--- config.mk ---
export PLATFORM = ihp-sg13g2
export DESIGN_NAME = seq_multiplier
export DESIGN_NICKNAME = d
export VERILOG_FILES = /design/src/rtl/seq_multiplier.sv
export SDC_FILE = /design/constraint.sdc
export NUM_CORES = 1
export LEC_CHECK = 0
export ABC_AREA = 1
export BUFFER_PORTS_ARGS = -buffer_cell sg13g2_buf_2
export CAP_MARGIN = 20
export CORE_ASPECT_RATIO = 0.8
export CORE_MARGIN = 25
export CORE_UTILIZATION = 35
export CTS_BUF_LIST = sg13g2_buf_4 sg13g2_buf_8
export CTS_CLUSTER_DIAMETER = 40
export CTS_CLUSTER_SIZE = 4
export DETAILED_ROUTE_END_ITERATION = 7
export GPL_TIMING_DRIVEN = 0
export SYNTH_ARGS = -nofsm -noshare
export SYNTH_HDL_FRONTEND = slang
export SYNTH_SLANG_ARGS = --single-unit
--- constraint.sdc ---
create_clock -name clk -period 3.5 [get_ports clk]
set_input_delay 0.875 -clock clk [delete_from_list [all_inputs] [get_ports clk]]
set_output_delay 0.875 -clock clk [all_outputs]
set_load 0.005 [all_outputs]
--- src/rtl/seq_multiplier.sv ---
// -----------------------------------------------------------------------------
// seq_multiplier
//   Iterative radix-2 shift-add multiplier, WIDTH x WIDTH -> 2*WIDTH bits.
//   Each operation is independently signed (two's complement) or unsigned.
//   An accepted operation spends WIDTH cycles in BUSY, one partial-product
//   step per cycle, then holds the product in DONE until the consumer takes it.
//
// Ports
//   clk        in   1        rising-edge clock
//   rst        in   1        synchronous reset, active-high
//   in_valid   in   1        a / b / is_signed are valid
//   in_ready   out  1        unit is idle and can accept an operation
//   a          in   WIDTH    multiplicand
//   b          in   WIDTH    multiplier
//   is_signed  in   1        1: operands are two's complement, 0: unsigned
//   out_valid  out  1        prod is valid
//   out_ready  in   1        consumer accepts prod
//   prod       out  2*WIDTH  product (two's complement in signed mode)
//   busy       out  1        an operation is in flight
// -----------------------------------------------------------------------------
module seq_multiplier #(
  parameter int WIDTH = 8
) (
  input  logic               clk,
  input  logic               rst,
  input  logic               in_valid,
  output logic               in_ready,
  input  logic [WIDTH-1:0]   a,
  input  logic [WIDTH-1:0]   b,
  input  logic               is_signed,
  output logic               out_valid,
  input  logic               out_ready,
  output logic [2*WIDTH-1:0] prod,
  output logic               busy
);

  localparam int CW = $clog2(WIDTH) + 1;

  localparam logic [1:0] S_IDLE = 2'd0;
  localparam logic [1:0] S_BUSY = 2'd1;
  localparam logic [1:0] S_DONE = 2'd2;

  localparam logic [CW-1:0] LAST_STEP = CW'(WIDTH - 1);

  logic [1:0]               state_q, state_d;
  logic [CW-1:0]            cnt_q, cnt_d;
  logic [2*WIDTH-1:0]       prod_q, prod_d;

  logic signed [WIDTH:0]    hi_q, hi_d;
  logic signed [WIDTH:0]    mcand_q, mcand_d;
  logic [WIDTH-1:0]         lo_q, lo_d;
  logic                     sgn_q, sgn_d;

  logic signed [WIDTH:0]    sum;
  logic                     last_step;

  assign last_step = (cnt_q == LAST_STEP);

  always_comb begin
    state_d = state_q;
    cnt_d   = cnt_q;
    prod_d  = prod_q;
    hi_d    = hi_q;
    mcand_d = mcand_q;
    lo_d    = lo_q;
    sgn_d   = sgn_q;
    sum     = hi_q;

    case (state_q)
      S_IDLE: begin
        if (in_valid) begin
          hi_d    = '0;
          lo_d    = b;
          mcand_d = is_signed ? $signed({a[WIDTH-1], a}) : $signed({1'b0, a});
          sgn_d   = is_signed;
          cnt_d   = '0;
          state_d = S_BUSY;
        end
      end

      S_BUSY: begin
        // In signed mode the multiplier MSB carries weight -2^(WIDTH-1),
        // so its partial product is subtracted instead of added.
        if (lo_q[0]) begin
          sum = (sgn_q && last_step) ? (hi_q - mcand_q) : (hi_q + mcand_q);
        end
        // Arithmetic right shift of {hi,lo} keeps the running partial
        // product sign-correct in signed mode.
        hi_d  = sgn_q ? {sum[WIDTH], sum[WIDTH:1]} : {1'b0, sum[WIDTH:1]};
        lo_d  = {sum[0], lo_q[WIDTH-1:1]};
        cnt_d = cnt_q + CW'(1);
        if (last_step) begin
          state_d = S_DONE;
          prod_d  = {hi_d[WIDTH-1:0], lo_d};
        end
      end

      S_DONE: begin
        if (out_ready) begin
          state_d = S_IDLE;
        end
      end

      default: state_d = S_IDLE;
    endcase
  end

  // Control and result registers
  always_ff @(posedge clk) begin
    if (rst) begin
      state_q <= S_IDLE;
      cnt_q   <= '0;
      prod_q  <= '0;
    end else begin
      state_q <= state_d;
      cnt_q   <= cnt_d;
      prod_q  <= prod_d;
    end
  end

  // Working datapath registers; every operation reloads them at accept
  always_ff @(posedge clk) begin
    hi_q    <= hi_d;
    lo_q    <= lo_d;
    mcand_q <= mcand_d;
    sgn_q   <= sgn_d;
  end

  assign in_ready  = (state_q == S_IDLE);
  assign out_valid = (state_q == S_DONE);
  assign busy      = (state_q != S_IDLE);
  assign prod      = prod_q;

endmodule

# Word-level counts from Yosys, hierarchy flattened
# Index checks and enable logic that the tools add are counted.
# totals
ff_bits	49
input_bits	21
output_inout_bits	19
# op_classes
add_sub_neg	3
eq_ne	6
mux	13
n_reduce_logical	8
# ops
operator	n
$mux W9	4
$pmux W9 S2	1
$pmux W8 S2	1
$add A9 B9 Y9	1
$sub A9 B9 Y9	1
$mux W8	1
$pmux W4 S2	1
$mux W2	3
$pmux W2 S3	1
$reduce_and A2 Y1	3
$add A4 B1 Y4 const B	1
$eq A4 B3 Y1 const B	1
$mux W4	1
$ne A2 B2 Y1 const B	2
$reduce_bool A2 Y1	2
$reduce_and A3 Y1	1
$eq A2 B1 Y1 const B	1
$eq A2 B2 Y1 const B	1
$logic_not A2 Y1	1
$ne A2 B1 Y1 const B	1
$logic_and A1 B1 Y1	1

# Depth between registers and ports, before layout
# Gate-level depths: netlist (run 1).
# logic_depth
depth_word	6
depth_mapped	24

# Worst setup path before layout (run 1)
# Ideal clock, no wire load.
# synth_path
kind	in2reg
start	in in_valid
end	reg mcand_q[5]
arrival_ns	1.616
setup_slack_ns	1.754
stages	6
path_cell_list	nand2_1 > buf_1 > nor2_1 > buf_1 > nand2_1 > o21ai_1
# synth_via
elab_chain_len	1
# synth_lines
item	line	rtl
from (decl)	26	input logic in_valid,
$reduce_and A2 Y1 (no source line)	n/a	
to (signal assigned)	125	mcand_q <= mcand_d;
to (decl)	50	logic signed [WIDTH:0] mcand_q, mcand_d;
# Every way passes these cells.
# A chain may end at the register's enable or synchronous reset.

# Final worst setup path (run 1)
# layout_path
start	in in_valid
end	reg mcand_q[6]
# Same word-level chain as after synthesis.

==> out/qor.yml, run 1 <==
clocking:
  clockBufferDepth: 2
  clkSinkCount: 49
  cts-root-buf: "sg13g2_buf_4"
  clk-insertion-delay-late_ns: 0.24
  cts-hold-fix-buffers: 0
  cts_max_level: 3
  clock_tree_from_tritoncts: "built"
  cts-resized-gates: 0
  tritoncts.num_buffers: 9
  cts.reportedPaths.clkPinSlew_ns: 0.05
  number_of_setup_buffers_added_after_cts: 0
timing:
  pins_over_their_fanout_limit: 0
  report.final.setup_viol: 0
  fin_crit_sh: 0.5756
  period_needed_ns: 2.015
  max_slew.worst_pin.slew_ns: 0.2977
  maxSlewViolCount: 0
  finalHoldViolCount: 0
  fin_skew_ns: 0.008823
  grt_setup_unrepaired: "false"
  timing.setup.tns_ns: 0
  clock.fmax_ghz: 0.4963
  worst_slew_margin_rel: 0.8813
critical_path:
  critPathMostFrequentCell: "sg13g2_buf_1"
  critPathMaxStageDelay_ns: 0.21
  end_kind: "flop"
  timing.critical_path.fanout_max: 8
  crit_arrival_ns: 2.13
  crit_path_cell_trace: "buf_2 > nand2_1 > buf_1 > buf_1 > nor2_1 > buf_1 > buf_1 > buf_1 > nand2_1 > o21ai_1"
  ff2ff_path_depth: 21
  critPathSlowestCell: "sg13g2_buf_1"
  crit_path_kind: "in2reg"
  critPathRequiredTime_ns: 3.62
  cp-start-kind: "primary input"
route:
  wl_per_cell_um: 23.03
  drt_wl_total_mm: 9.418
  metal3_wirelength_mm: 4.464
  drt-pass1-iter-count: 4
  routed-via-count: 2103
  drt_drc_violations_left: 0
  amount_of_wire_on_metal4_after_detailed_routing_um: 75
  post_drt_via_cell_ratio: 5.142
  detail-route-antenna-nets: 0
  routedLengthmetal2_mm: 4.878
  dr.first_iter.drc_count: 65
die:
  die_height_um: 152.0
  io_pins: 40
  die_area_um2: 26980
  row_count: 26
  floorplan_core_area_um2: 12450
  die_width_um: 177.5
  n_tap_cell: 0
  initial_utilization: 0.3655
global_routing:
  gr-usage-all-layers: 0.04977
  grt_pass1_vias: 2232
  pin_count_of_the_biggest_net_entering_global_routing: 9
  first_pass_grt_wire_length_mm: 14.98
  number_of_antenna_violations_at_the_first_check_in_global_routing: 0
  grt.overflow.total: 0
synth:
  netlist.top_cell.by_area: "sg13g2_dfrbpq_1"
  yosys_register_bits: 49
  synthesis.instances: 292
  synth.distinct_cells: 23
  synth_top_flop_cell: "sg13g2_dfrbpq_1"
  synth_most_common_cell: "sg13g2_o21ai_1"
  synth_largest_type_area_fraction: 0.5273
  netlist_top_cells_count: "56 x sg13g2_o21ai_1, 49 x sg13g2_dfrbpq_1, 46 x sg13g2_nand2_1"
  mappedNetlistArea_um2: 4552
  syn_area_per_cell_um2: 15.59
  yosys-top-cells-area: "sg13g2_dfrbpq_1 53%, sg13g2_o21ai_1 11%, sg13g2_nand2_1 7.3%"
  synth-seq-area-share: 0.5273
  yosysWarningCount: 1
worst_hold_path:
  holdPathStages: 2
  worstHoldPathType: "reg2reg"
final_layout:
  layout-area-overhead-vs-synth_pct: 21.36
  num-nets-final: 425
  final_area_um2: 5525
  num_antenna_cells: 0
  post_route_cells_drive_above_1_share: 0.1663
place:
  dpl.hpwl_mm: 7.671
  io_buffer_count: 39
  placed_area_um2: 5356
  place_congestion: 0.5102
power:
  power.static_leakage_nw: 448.8
  max-vdd-ir-drop_mv: 2.836
  power_density_nw_per_um2: 240.0
job:
  timing.max_cap.violations: 0
run_status:
  status: "complete, no violations"
[sequential cells by signal, summed over array words and instances, names as in the netlist]
register and count:
lo_q 8, hi_q 9, cnt_q 4, prod 16, state_q 2, mcand_q 9, sgn_q 1
[power by group]
part           switching, mW  internal (mW)
combinational          0.144          0.100
sequential            0.0269          0.820
clock                  0.133          0.101
[layout make-up]
class	instances	area (um2)
inverter	33	181.4
clock inverter	7	38.10
tie	49	355.6
fill	804	6929
clock buffer	9	130.6
timing repair buffer	53	455.4
buffer	11	87.09
multi-input combinational	198	1876
sequential	49	2400
[worst max-delay path, delay by kind of cell]
| family | cells | cell delay [ns] |
|---|---|---|
| AO/OA/AOI/OAI | 1 | 0.05 |
| AND/OR/NAND/NOR | 3 | 0.32 |
| buffers and inverters | 6 | 0.87 |
[routing by layer]
metal | part of all wire | vias to the layer above | track usage
Metal2 | 0.52 | 910 | 0.1152
Metal4 | 0.0080 | 0 | 0
Metal5 | 0 | - | 0
Metal3 | 0.47 | 13 | 0.08647
Metal1 | - | 1180 | -
[kinds of logic (layout without fill, tap and decap cells)]
logic type             count (synthesis)  after routing  share of synthesized area
buffers and inverters                 44            113                    0.05899
other                                  1             49                   0.001594
flip-flops                            49             49                     0.5273
multiplexers                           1              1                   0.003986
AO/OA/AOI/OAI                         91             91                     0.1885
XOR/XNOR                              20             20                    0.06377
AND/OR/NAND/NOR                       86             86                     0.1558
[cell usage in the layout (no fill, tap or decap)]
cell type and instances:
sg13g2_nand2_1 46, sg13g2_nor2_1 11, sg13g2_a221oi_1 1, sg13g2_nor2b_1 1
sg13g2_buf_1 24, sg13g2_a21oi_1 24, sg13g2_mux2_1 1, sg13g2_nand3_1 7
sg13g2_nand4_1 2, sg13g2_nand2_2 15, sg13g2_xnor2_1 16, sg13g2_tiehi 49
sg13g2_dfrbpq_1 49, sg13g2_inv_2 1, sg13g2_a22oi_1 7, sg13g2_buf_4 10
sg13g2_a21oi_2 2, sg13g2_buf_2 39, sg13g2_nor2_2 1, sg13g2_a21o_1 1
sg13g2_inv_1 39, sg13g2_o21ai_1 56, sg13g2_xor2_1 4, sg13g2_nand2b_1 3
[path summary, 6_finish.rpt]
check / start / to / slack [ns]
worst max-delay path: in_valid / mcand_q[6]$_DFFE_PP_ / 1.49
worst min-delay path: hi_q[1]$_SDFFCE_PN0P_ / hi_q[1]$_SDFFCE_PN0P_ / 0.29
worst max register to register: cnt_q[0]$_SDFFE_PP0P_ / prod[15]$_SDFFE_PP0P_ / 1.55
worst min register to register: hi_q[1]$_SDFFCE_PN0P_ / hi_q[1]$_SDFFCE_PN0P_ / 0.29
[through the flow]
step | utilization | instances | power, mW | hold slack [ns] | setup slack (ns)
after floorplan | - | 340 | 1.043 | 0.2679 | 1.754
after global placement | 0.4219 | 379 | 1.092 | 0.2813 | 1.391
after detailed placement | 0.4301 | 393 | 1.103 | 0.2857 | 1.173
after CTS | 0.4436 | 409 | 1.335 | 0.2956 | 1.428
after global routing | 0.4436 | 409 | 1.393 | 0.3108 | 1.313
final | 0.4436 | 409 | 1.326 | 0.2923 | 1.485
Note: power is estimated with default switching activity, not from simulation.
==> inputs of run 2 (changes only) <==
--- a/config.mk
+++ b/config.mk
@@ -5,7 +5,7 @@
 export SDC_FILE = /design/constraint.sdc
 export NUM_CORES = 1
 export LEC_CHECK = 0
-export ABC_AREA = 1
+export ABC_AREA = 0
 export BUFFER_PORTS_ARGS = -buffer_cell sg13g2_buf_2
 export CAP_MARGIN = 20
 export CORE_ASPECT_RATIO = 0.8
==> constraint.sdc (replaced) <==
create_clock -name clk -period 1.89 [get_ports clk]
set_input_delay 0.4725 -clock clk [delete_from_list [all_inputs] [get_ports clk]]
set_output_delay 0.4725 -clock clk [all_outputs]
set_load 0.005 [all_outputs]
==> run 2 against run 1 <==
The flow now finishes with violations (negative setup slack). Core utilization grew 2.1 points. Critical path type is now reg2reg. Non-clock buffer count grew 52. Critical endpoint is now hi_q[8]$_SDFFCE_PN0P_. Sequential power grew 85%. Clock skew is essentially flat.
==> out/qor.yml, run 2 <==
power:
  power_frac_comb: 0.235  # was 0.184
  clock_power_share: 0.166  # was 0.177
  internal_power_mw: 1.983  # was 1.021 mW
  power_switching_mw: 0.6388  # was 0.3045 mW
  sequentialPowerShare: 0.599  # was 0.639
  power_density_nw_per_um2: 390.0  # was 240.0 nW/um2
  max-vdd-ir-drop_mv: 4.073  # was 2.836 mV
  power.static_leakage_nw: 510.5  # was 448.8 nW
  sw_frac_of_total: 0.2436  # was 0.2296
final_layout:
  most_frequent_cells_in_the_layout: "61 x sg13g2_buf_1, 50 x sg13g2_nand2_1, 49 x sg13g2_buf_2, 49 x sg13g2_tiehi, 43 x sg13g2_dfrbpq_1"  # was 56 x sg13g2_o21ai_1, 49 x sg13g2_dfrbpq_1, 49 x sg13g2_tiehi
  post_route_cells_drive_above_1_share: 0.1690  # was 0.1663
  num_antenna_cells: 0  # unchanged
  num-nets-final: 525  # was 425
  layout_fillers: 895  # was 804
  layout-area-overhead-vs-synth_pct: 27.00  # was 21.36%
  most_common_cell_after_layout_fill_and_taps_aside: "sg13g2_buf_1"  # was sg13g2_o21ai_1
  number_of_flip_flops_under_the_largest_register_name: 16  # unchanged
global_routing:
  first_pass_grt_wire_length_mm: 18.57  # was 14.98 mm
  gr-usage-all-layers: 0.05358  # was 0.04977
  pin_count_of_the_biggest_net_entering_global_routing: 9  # unchanged
  grt_pass1_vias: 2796  # was 2,232
  number_of_antenna_violations_at_the_first_check_in_global_routing: 0  # unchanged
  gr-max-usage-layer: "Metal2"  # unchanged
  grt.metal4_usage: 0.0001467  # was 0
  grt_use_metal3: 0.08696  # was 0.08647
  grt.overflow.total: 0  # unchanged
  use_metal2: 0.1322  # was 0.1152
clocking:
  cts_max_level: 3  # unchanged
  clockBufferDepth: 2  # unchanged
  clk-insertion-delay-late_ns: 0.24  # about the same
  cts-root-buf: "sg13g2_buf_4"  # unchanged
  clkSinkCount: 49  # unchanged
  clock_tree_from_tritoncts: "built"  # unchanged
  cts.reportedPaths.clkPinSlew_ns: 0.06  # was 0.05 ns
  tritoncts.num_buffers: 9  # unchanged
synth:
  synth.distinct_cells: 33  # was 23
  synth_largest_type_area_fraction: 0.4534  # was 0.5273
  synthMuxAreaShare: 0.04113  # was 0.003986
  syn_area_per_cell_um2: 15.04  # was 15.59 um2
  synth_top_flop_cell: "sg13g2_dfrbpq_1"  # unchanged
  netlist.top_cell.by_area: "sg13g2_dfrbpq_1"  # unchanged
  yosys-top-cells-area: "sg13g2_dfrbpq_1 45%, sg13g2_nand2_1 7.0%, sg13g2_a21oi_1 6.0%"  # was sg13g2_dfrbpq_1 53%, sg13g2_o21ai_1 11%, sg13g2_nand2_1 7.3%
  synth_most_common_cell: "sg13g2_nand2_1"  # was sg13g2_o21ai_1
  synth-seq-area-share: 0.4534  # was 0.5273
  complex_gate_fraction_of_the_synthesized_area: 0.1545  # was 0.1885
  yosys_register_bits: 49  # unchanged
  yosysWarningCount: 1  # unchanged
  mappedNetlistArea_um2: 5294  # was 4552 um2
  synthesis.instances: 352  # was 292
  synthesized_area_fraction_occupied_by_and_or_nand_nor_cells: 0.2396  # was 0.1558
  synth-xor-area-share: 0.05483  # was 0.06377
  combinational_family_with_the_most_area_after_synthesis: "simple AND/OR/NAND/NOR gates"  # was compound AO/OA/AOI/OAI gates
  netlist_top_cells_count: "51 x sg13g2_nand2_1, 49 x sg13g2_dfrbpq_1, 35 x sg13g2_a21oi_1"  # was 56 x sg13g2_o21ai_1, 49 x sg13g2_dfrbpq_1, 46 x sg13g2_nand2_1
die:
  n_tap_cell: 0  # unchanged
  floorplan_core_area_um2: 14480  # was 12,450 um2
  initial_utilization: 0.3657  # was 0.3655
  row_count: 28  # was 26
  die_area_um2: 30000  # was 26,980 um2
  io_pins: 40  # unchanged
  die_height_um: 160.0  # was 152.0 um
  die_width_um: 187.5  # was 177.5 um
critical_path:
  critPathMaxStageDelay_ns: 0.19  # was 0.21 ns
  crit_path_cell_trace: "nand3b_1 > buf_4 > buf_8 > or2_1 > buf_8 > mux2_1 > a221oi_1 > buf_2 > nor3_2 > a21oi_2 > nor4_2 > buf_2 > a21o_1 > mux2_1 > xor2_1 > o21ai_1"  # was buf_2 > nand2_1 > buf_1 > buf_1 > nor2_1 > buf_1 > buf_1 > buf_1 > nand2_1 > o21ai_1
  cp-start-kind: "flop"  # was primary input
  crit_arrival_ns: 2.32  # was 2.13 ns
  critPathSlowestCell: "sg13g2_dfrbpq_2"  # was sg13g2_buf_1
  end_kind: "flop"  # unchanged
  critPathRequiredTime_ns: 2.00  # was 3.62 ns
  timing.critical_path.fanout_max: 4  # was 8
  crit_path_kind: "reg2reg"  # was in2reg
timing:
  fin_skew_ns: 0.008402  # was 0.008823 ns
  worst_hold_slack_ns: 0.2995  # was 0.2923 ns
  clock.fmax_ghz: 0.4516
  fin_ws_ns: -0.3241  # was 1.485 ns
  report.final.setup_viol: 13  # was 0
  maxSlewViolCount: 0  # unchanged
  period_needed_ns: 2.214
  max_slew.worst_pin.slew_ns: 0.2574  # was 0.2977 ns
  pins_over_their_fanout_limit: 0  # unchanged
  worst_slew_margin_rel: 0.8973  # was 0.8813
  fin_crit_sh: 1.171
  finalHoldViolCount: 0  # unchanged
  grt_setup_unrepaired: "true"  # was false
run_status:
  status: "finished, violations left"  # was complete, no violations
  violations: "negative setup slack"
worst_hold_path:
  worstHoldPathType: "reg2reg"  # unchanged
job:
  timing.max_cap.violations: 0  # unchanged
place:
  io_buffer_count: 38  # was 39
  dp_slack_ns: -0.5107  # was 1.173 ns
  dpl.hpwl_mm: 8.974  # was 7.671 mm
  place_congestion: 0.4897  # was 0.5102
route:
  detail-route-antenna-nets: 0  # unchanged
  dr.first_iter.drc_count: 219  # was 65
  routed-via-count: 2793  # was 2,103
  drt_drc_violations_left: 0  # unchanged
  wl_per_cell_um: 23.27  # was 23.03 um
  post_drt_via_cell_ratio: 5.487  # was 5.142
  drt_wl_total_mm: 11.84  # was 9.418 mm
  drt-pass1-iter-count: 4  # unchanged
## run 2: cell types whose count changed after synthesis, moves of 5 or more
cell / previous run / this run
sg13g2_a21o_1: 1 / 6
sg13g2_a21oi_1: 24 / 35
sg13g2_and2_1: 0 / 13
sg13g2_buf_1: 10 / 19
sg13g2_inv_1: 32 / 17
sg13g2_mux2_1: 1 / 12
sg13g2_nand2_1: 46 / 51
sg13g2_nand2_2: 15 / 0
sg13g2_nor2_1: 11 / 30
sg13g2_nor3_1: 0 / 10
sg13g2_nor4_1: 0 / 5
sg13g2_o21ai_1: 56 / 34
## run 2: worst paths after layout
kind,start,endpoint,slack (ns),cells after the start
min,prod[0]$_SDFFE_PP0P_,prod[0]$_SDFFE_PP0P_,0.30,2
max reg2reg,cnt_q[3]$_SDFFE_PP0P_,hi_q[8]$_SDFFCE_PN0P_,-0.32,16
max,cnt_q[3]$_SDFFE_PP0P_,hi_q[8]$_SDFFCE_PN0P_,-0.32,16
min reg2reg,prod[0]$_SDFFE_PP0P_,prod[0]$_SDFFE_PP0P_,0.30,2
## run 2: cell type report
cell class | instances | area, um2 | share of cell area
tie cells | 49 | 355.6 | 0.05289
clock buffers | 9 | 130.6 | 0.01943
repair buffers | 94 | 834.6 | 0.1241
multi-input cells | 262 | 2676 | 0.3980
flip-flops and latches | 49 | 2411 | 0.3586
inverters | 17 | 92.53 | 0.01376
plain buffers | 22 | 185.1 | 0.02752
clock inverters | 7 | 38.10 | 0.005666
## run 2: metal layers
layer | share of wire | wire, um | vias to the layer above
Metal1 | - | - | 1501
Metal2 | 0.52 | 6170 | 1225
Metal3 | 0.45 | 5332 | 67
Metal4 | 0.029 | 340 | 0
Metal5 | 0 | 0 | -
## run 2: stage by stage
stage | total power, mW | area, um2 | utilization | TNS [ns] | std cells
6_report | 2.623 | 6724 | 0.4644 | -3.033 | 509
5_1_grt | 2.753 | 6724 | 0.4644 | -4.889 | 509
4_1_cts | 2.594 | 6610 | 0.4565 | -2.784 | 498
3_5_place_dp | 2.081 | 6147 | 0.4246 | -3.974 | 460
3_3_place_gp | 2.048 | 5988 | 0.4135 | -1.794 | 438
2_1_floorplan | 1.946 | 5643 | - | 0 | 400
## run 2: what timing repair did
| action | CTS | global route |
|---|---|---|
| setup buffers | 22 | 13 |
| setup endpoints to repair | 13 | 13 |
| hold buffers | 0 | 0 |
| gates resized for setup | 23 | 13 |
| pin swaps | 27 | 27 |
## run 2: kinds of logic (layout without fill, tap and decap cells)
family          Yosys count  count (layout)
mux                      12              12
other cells               1              49
compound gates           84              84
buf+inv                  40             149
xor+xnor                 20              20
flops                    49              49
simple gates            146             146
## run 2: power by group through the flow
stage	registers (mW)	logic [mW]	clock network [mW]
floorplan	1.57	0.374	0
global placement	1.59	0.461	0
finish	1.57	0.616	0.436
detailed placement	1.59	0.492	0
global route	1.58	0.679	0.497
CTS	1.57	0.572	0.453
## run 2: critical path, delay by kind of cell (launching register included)
family	cells	cell delay (ns)
buf+inv	5	0.51
simple gates	4	0.58
mux	2	0.30
flops	1	0.19
compound gates	4	0.38
xor+xnor	1	0.13
==> inputs of run 3 (changes only) <==
--- a/config.mk
+++ b/config.mk
@@ -8,6 +8,8 @@
 export ABC_AREA = 0
 export BUFFER_PORTS_ARGS = -buffer_cell sg13g2_buf_2
 export CAP_MARGIN = 20
+export CELL_PAD_IN_SITES_DETAIL_PLACEMENT = 1
+export CELL_PAD_IN_SITES_GLOBAL_PLACEMENT = 1
 export CORE_ASPECT_RATIO = 0.8
 export CORE_MARGIN = 25
 export CORE_UTILIZATION = 35
@@ -16,6 +18,9 @@
 export CTS_CLUSTER_SIZE = 4
 export DETAILED_ROUTE_END_ITERATION = 7
 export GPL_TIMING_DRIVEN = 0
+export PLACE_DENSITY_LB_ADDON = 0.1
+export REMOVE_ABC_BUFFERS = 1
 export SYNTH_ARGS = -nofsm -noshare
 export SYNTH_HDL_FRONTEND = slang
 export SYNTH_SLANG_ARGS = --single-unit
+export TNS_END_PERCENT = 1
==> run 3 against run 2 <==
The flow still finishes with violations (negative setup slack). Sequential cell count did not move. Maximum frequency down 0.13%. Clock skew shrank 0.0027 ns. Worst hold slack got worse by 0.0011 ns. Wire length about the same. Clock power about the same. Clock-buffer cell count unchanged. Register-to-register slack hardly changed. Combinational power down 12%. Sequential share of layout area is 0.76 points higher. Final area shrank 2.0%. Critical path type unchanged.
==> out/qor.yml, run 3 (same netlist as run 2, synthesis figures left out) <==
final_layout:
  layout_fillers: 1057  # was 895
  most_common_cell_after_layout_fill_and_taps_aside: "sg13g2_nand2_1"  # was sg13g2_buf_1
  post_route_cells_drive_above_1_share: 0.1684  # was 0.1690
  layout-area-overhead-vs-synth_pct: 24.47  # was 27.00%
  num-nets-final: 509  # was 525
  number_of_flip_flops_under_the_largest_register_name: 16  # unchanged
  most_frequent_cells_in_the_layout: "50 x sg13g2_nand2_1, 49 x sg13g2_tiehi, 49 x sg13g2_buf_1"  # was 61 x sg13g2_buf_1, 50 x sg13g2_nand2_1, 49 x sg13g2_buf_2, 49 x sg13g2_tiehi, 43 x sg13g2_dfrbpq_1
  num_antenna_cells: 0  # unchanged
  final_area_um2: 6590  # was 6724 um2
timing:
  fin_skew_ns: 0.005709  # was 0.008402 ns
  fin_crit_sh: 1.173  # was 1.171
  finalHoldViolCount: 0  # unchanged
  report.final.setup_viol: 11  # was 13
  max_slew.worst_pin.slew_ns: 0.2579  # was 0.2574 ns
  worst_slew_margin_rel: 0.8971  # was 0.8973
  grt_setup_unrepaired: "true"  # unchanged
  fin_ws_ns: -0.3269  # was -0.3241 ns
  clock.fmax_ghz: 0.4511  # was 0.4516 GHz
  timing.setup.tns_ns: -2.336  # was -3.033 ns
  pins_over_their_fanout_limit: 0  # unchanged
  period_needed_ns: 2.217  # was 2.214 ns
  maxSlewViolCount: 0  # unchanged
die:
  initial_utilization: 0.3657  # unchanged
  row_count: 28  # unchanged
  die_area_um2: 30000  # unchanged
  floorplan_core_area_um2: 14480  # unchanged
  io_pins: 40  # unchanged
  die_height_um: 160.0  # unchanged
  die_width_um: 187.5  # unchanged
  n_tap_cell: 0  # unchanged
route:
  wl_per_cell_um: 24.01  # was 23.27 um
  detail-route-antenna-nets: 0  # unchanged
  post_drt_via_cell_ratio: 5.385  # was 5.487
  drt-pass1-iter-count: 4  # unchanged
  routed-via-count: 2655  # was 2,793
  dr.first_iter.drc_count: 139  # was 219
  drt_drc_violations_left: 0  # unchanged
  drt_wl_total_mm: 11.84  # about the same
power:
  power.static_leakage_nw: 474.7  # was 510.5 nW
  max-vdd-ir-drop_mv: 4.033  # was 4.073 mV
  power_density_nw_per_um2: 388.7  # was 390.0 nW/um2
place:
  place_congestion: 0.4753  # was 0.4897
  placed_area_um2: 6044  # was 6147 um2
  io_buffer_count: 39  # was 38
  dpl.hpwl_mm: 9.172  # was 8.974 mm
critical_path:
  crit_path_cell_trace: "nand3b_1 > buf_2 > or2_2 > buf_4 > a221oi_1 > nand3b_1 > nor4_2 > nor4_2 > nor4_2 > a21o_1 > mux2_1 > xor2_1 > o21ai_1"  # was nand3b_1 > buf_4 > buf_8 > or2_1 > buf_8 > mux2_1 > a221oi_1 > buf_2 > nor3_2 > a21oi_2 > nor4_2 > buf_2 > a21o_1 > mux2_1 > xor2_1 > o21ai_1
  timing.critical_path.fanout_max: 4  # unchanged
  critPathMaxStageDelay_ns: 0.24  # was 0.19 ns
  critPathMostFrequentCell: "sg13g2_nor4_2"
  crit_arrival_ns: 2.33  # was 2.32 ns
  critPathBufInv: 2  # was 5
  crit_path_kind: "reg2reg"  # unchanged
  critPathRequiredTime_ns: 2.00  # about the same
  cp-start-kind: "flop"  # unchanged
  number_of_cells_on_the_critical_path: 13  # was 16
  critical-path-top-delay-family: "simple AND/OR/NAND/NOR gates"  # unchanged
  critPathSlowestCell: "sg13g2_a221oi_1"  # was sg13g2_dfrbpq_2
  end_kind: "flop"  # unchanged
  ff2ff_path_depth: 13  # was 16
clocking:
  cts_max_level: 3  # unchanged
  cts-root-buf: "sg13g2_buf_4"  # unchanged
  tritoncts.num_buffers: 9  # unchanged
  clkSinkCount: 49  # unchanged
  clock_tree_from_tritoncts: "built"  # unchanged
  clk-insertion-delay-late_ns: 0.24  # about the same
  cts.reportedPaths.clkPinSlew_ns: 0.05  # was 0.06 ns
  clockBufferDepth: 2  # unchanged
global_routing:
  grt.overflow.total: 0  # unchanged
  gr-usage-all-layers: 0.05509  # was 0.05358
  first_pass_grt_wire_length_mm: 19.17  # was 18.57 mm
  grt_pass1_vias: 2923  # was 2,796
  pin_count_of_the_biggest_net_entering_global_routing: 9  # unchanged
  number_of_antenna_violations_at_the_first_check_in_global_routing: 0  # unchanged
run_status:
  violations: "negative setup slack"  # unchanged
  status: "finished, violations left"  # unchanged
worst_hold_path:
  holdPathStages: 2  # unchanged
  worstHoldPathType: "reg2reg"  # unchanged
job:
  timing.max_cap.violations: 0  # unchanged
## run 3: changes by cell type in the layout (fill, tap and decap cells not counted), sizes merged
cell  before  now
buf      125  109
## run 3: stage by stage
stage | instances | hold WS, ns | util | power [mW] | worst slack (ns)
6_report | 493 | 0.2984 | 0.4551 | 2.561 | -0.3269
5_1_grt | 493 | 0.3178 | 0.4551 | 2.701 | -0.4929
4_1_cts | 484 | 0.3001 | 0.4466 | 2.563 | -0.2600
3_5_place_dp | 450 | 0.2859 | 0.4174 | 2.084 | -0.5652
3_3_place_gp | 416 | 0.2833 | 0.4004 | 2.040 | -0.5558
2_1_floorplan | 377 | 0.2715 | - | 1.923 | -0.1421
## run 3: path summary, 6_finish.rpt
path	slack (ns)	to	from
max	-0.33	hi_q[8]$_SDFFCE_PN0P_	cnt_q[3]$_SDFFE_PP0P_
min	0.30	lo_q[6]$_DFFE_PP_	lo_q[6]$_DFFE_PP_
max reg2reg	-0.33	hi_q[8]$_SDFFCE_PN0P_	cnt_q[3]$_SDFFE_PP0P_
min reg2reg	0.30	lo_q[6]$_DFFE_PP_	lo_q[6]$_DFFE_PP_
## run 3: area by class of cell
| type | instances | area [um2] | area share |
|---|---|---|---|
| Clock buffer | 9 | 130.6 | 0.01982 |
| Clock inverter | 7 | 38.10 | 0.005782 |
| Inverter | 17 | 92.53 | 0.01404 |
| Multi-Input combinational cell | 262 | 2674 | 0.4058 |
| Sequential cell | 49 | 2413 | 0.3662 |
| Tie cell | 49 | 355.6 | 0.05396 |
| Timing Repair Buffer | 100 | 885.4 | 0.1344 |
## run 3: power breakdown
part,total [mW],switching [mW],internal [mW]
clock,0.438,0.250,0.187
sequential,1.58,0.0595,1.52
combinational,0.544,0.315,0.229
total,2.56,0.624,1.94
## run 3: what timing repair did
| action | CTS | global route |
|---|---|---|
| hold buffers | 0 | 0 |
| resized for setup | 28 | 6 |
| setup buffers | 19 | 9 |
| endpoints found under the setup margin | 13 | 13 |
| pin swaps | 14 | 15 |
## run 3: layer usage
metal,part of all wire,wire length (um),global-route usage
Metal2,0.52,6186,0.1338
Metal3,0.47,5527,0.09116
Metal4,0.010,121,0
Metal5,0,0,0
## run 3: worst min-delay path, delay by kind of cell (launching register included)
kind             cells  cell delay (ns)
flip-flops           1             0.19
AND/OR/NAND/NOR      1             0.04
AO/OA/AOI/OAI        1             0.04
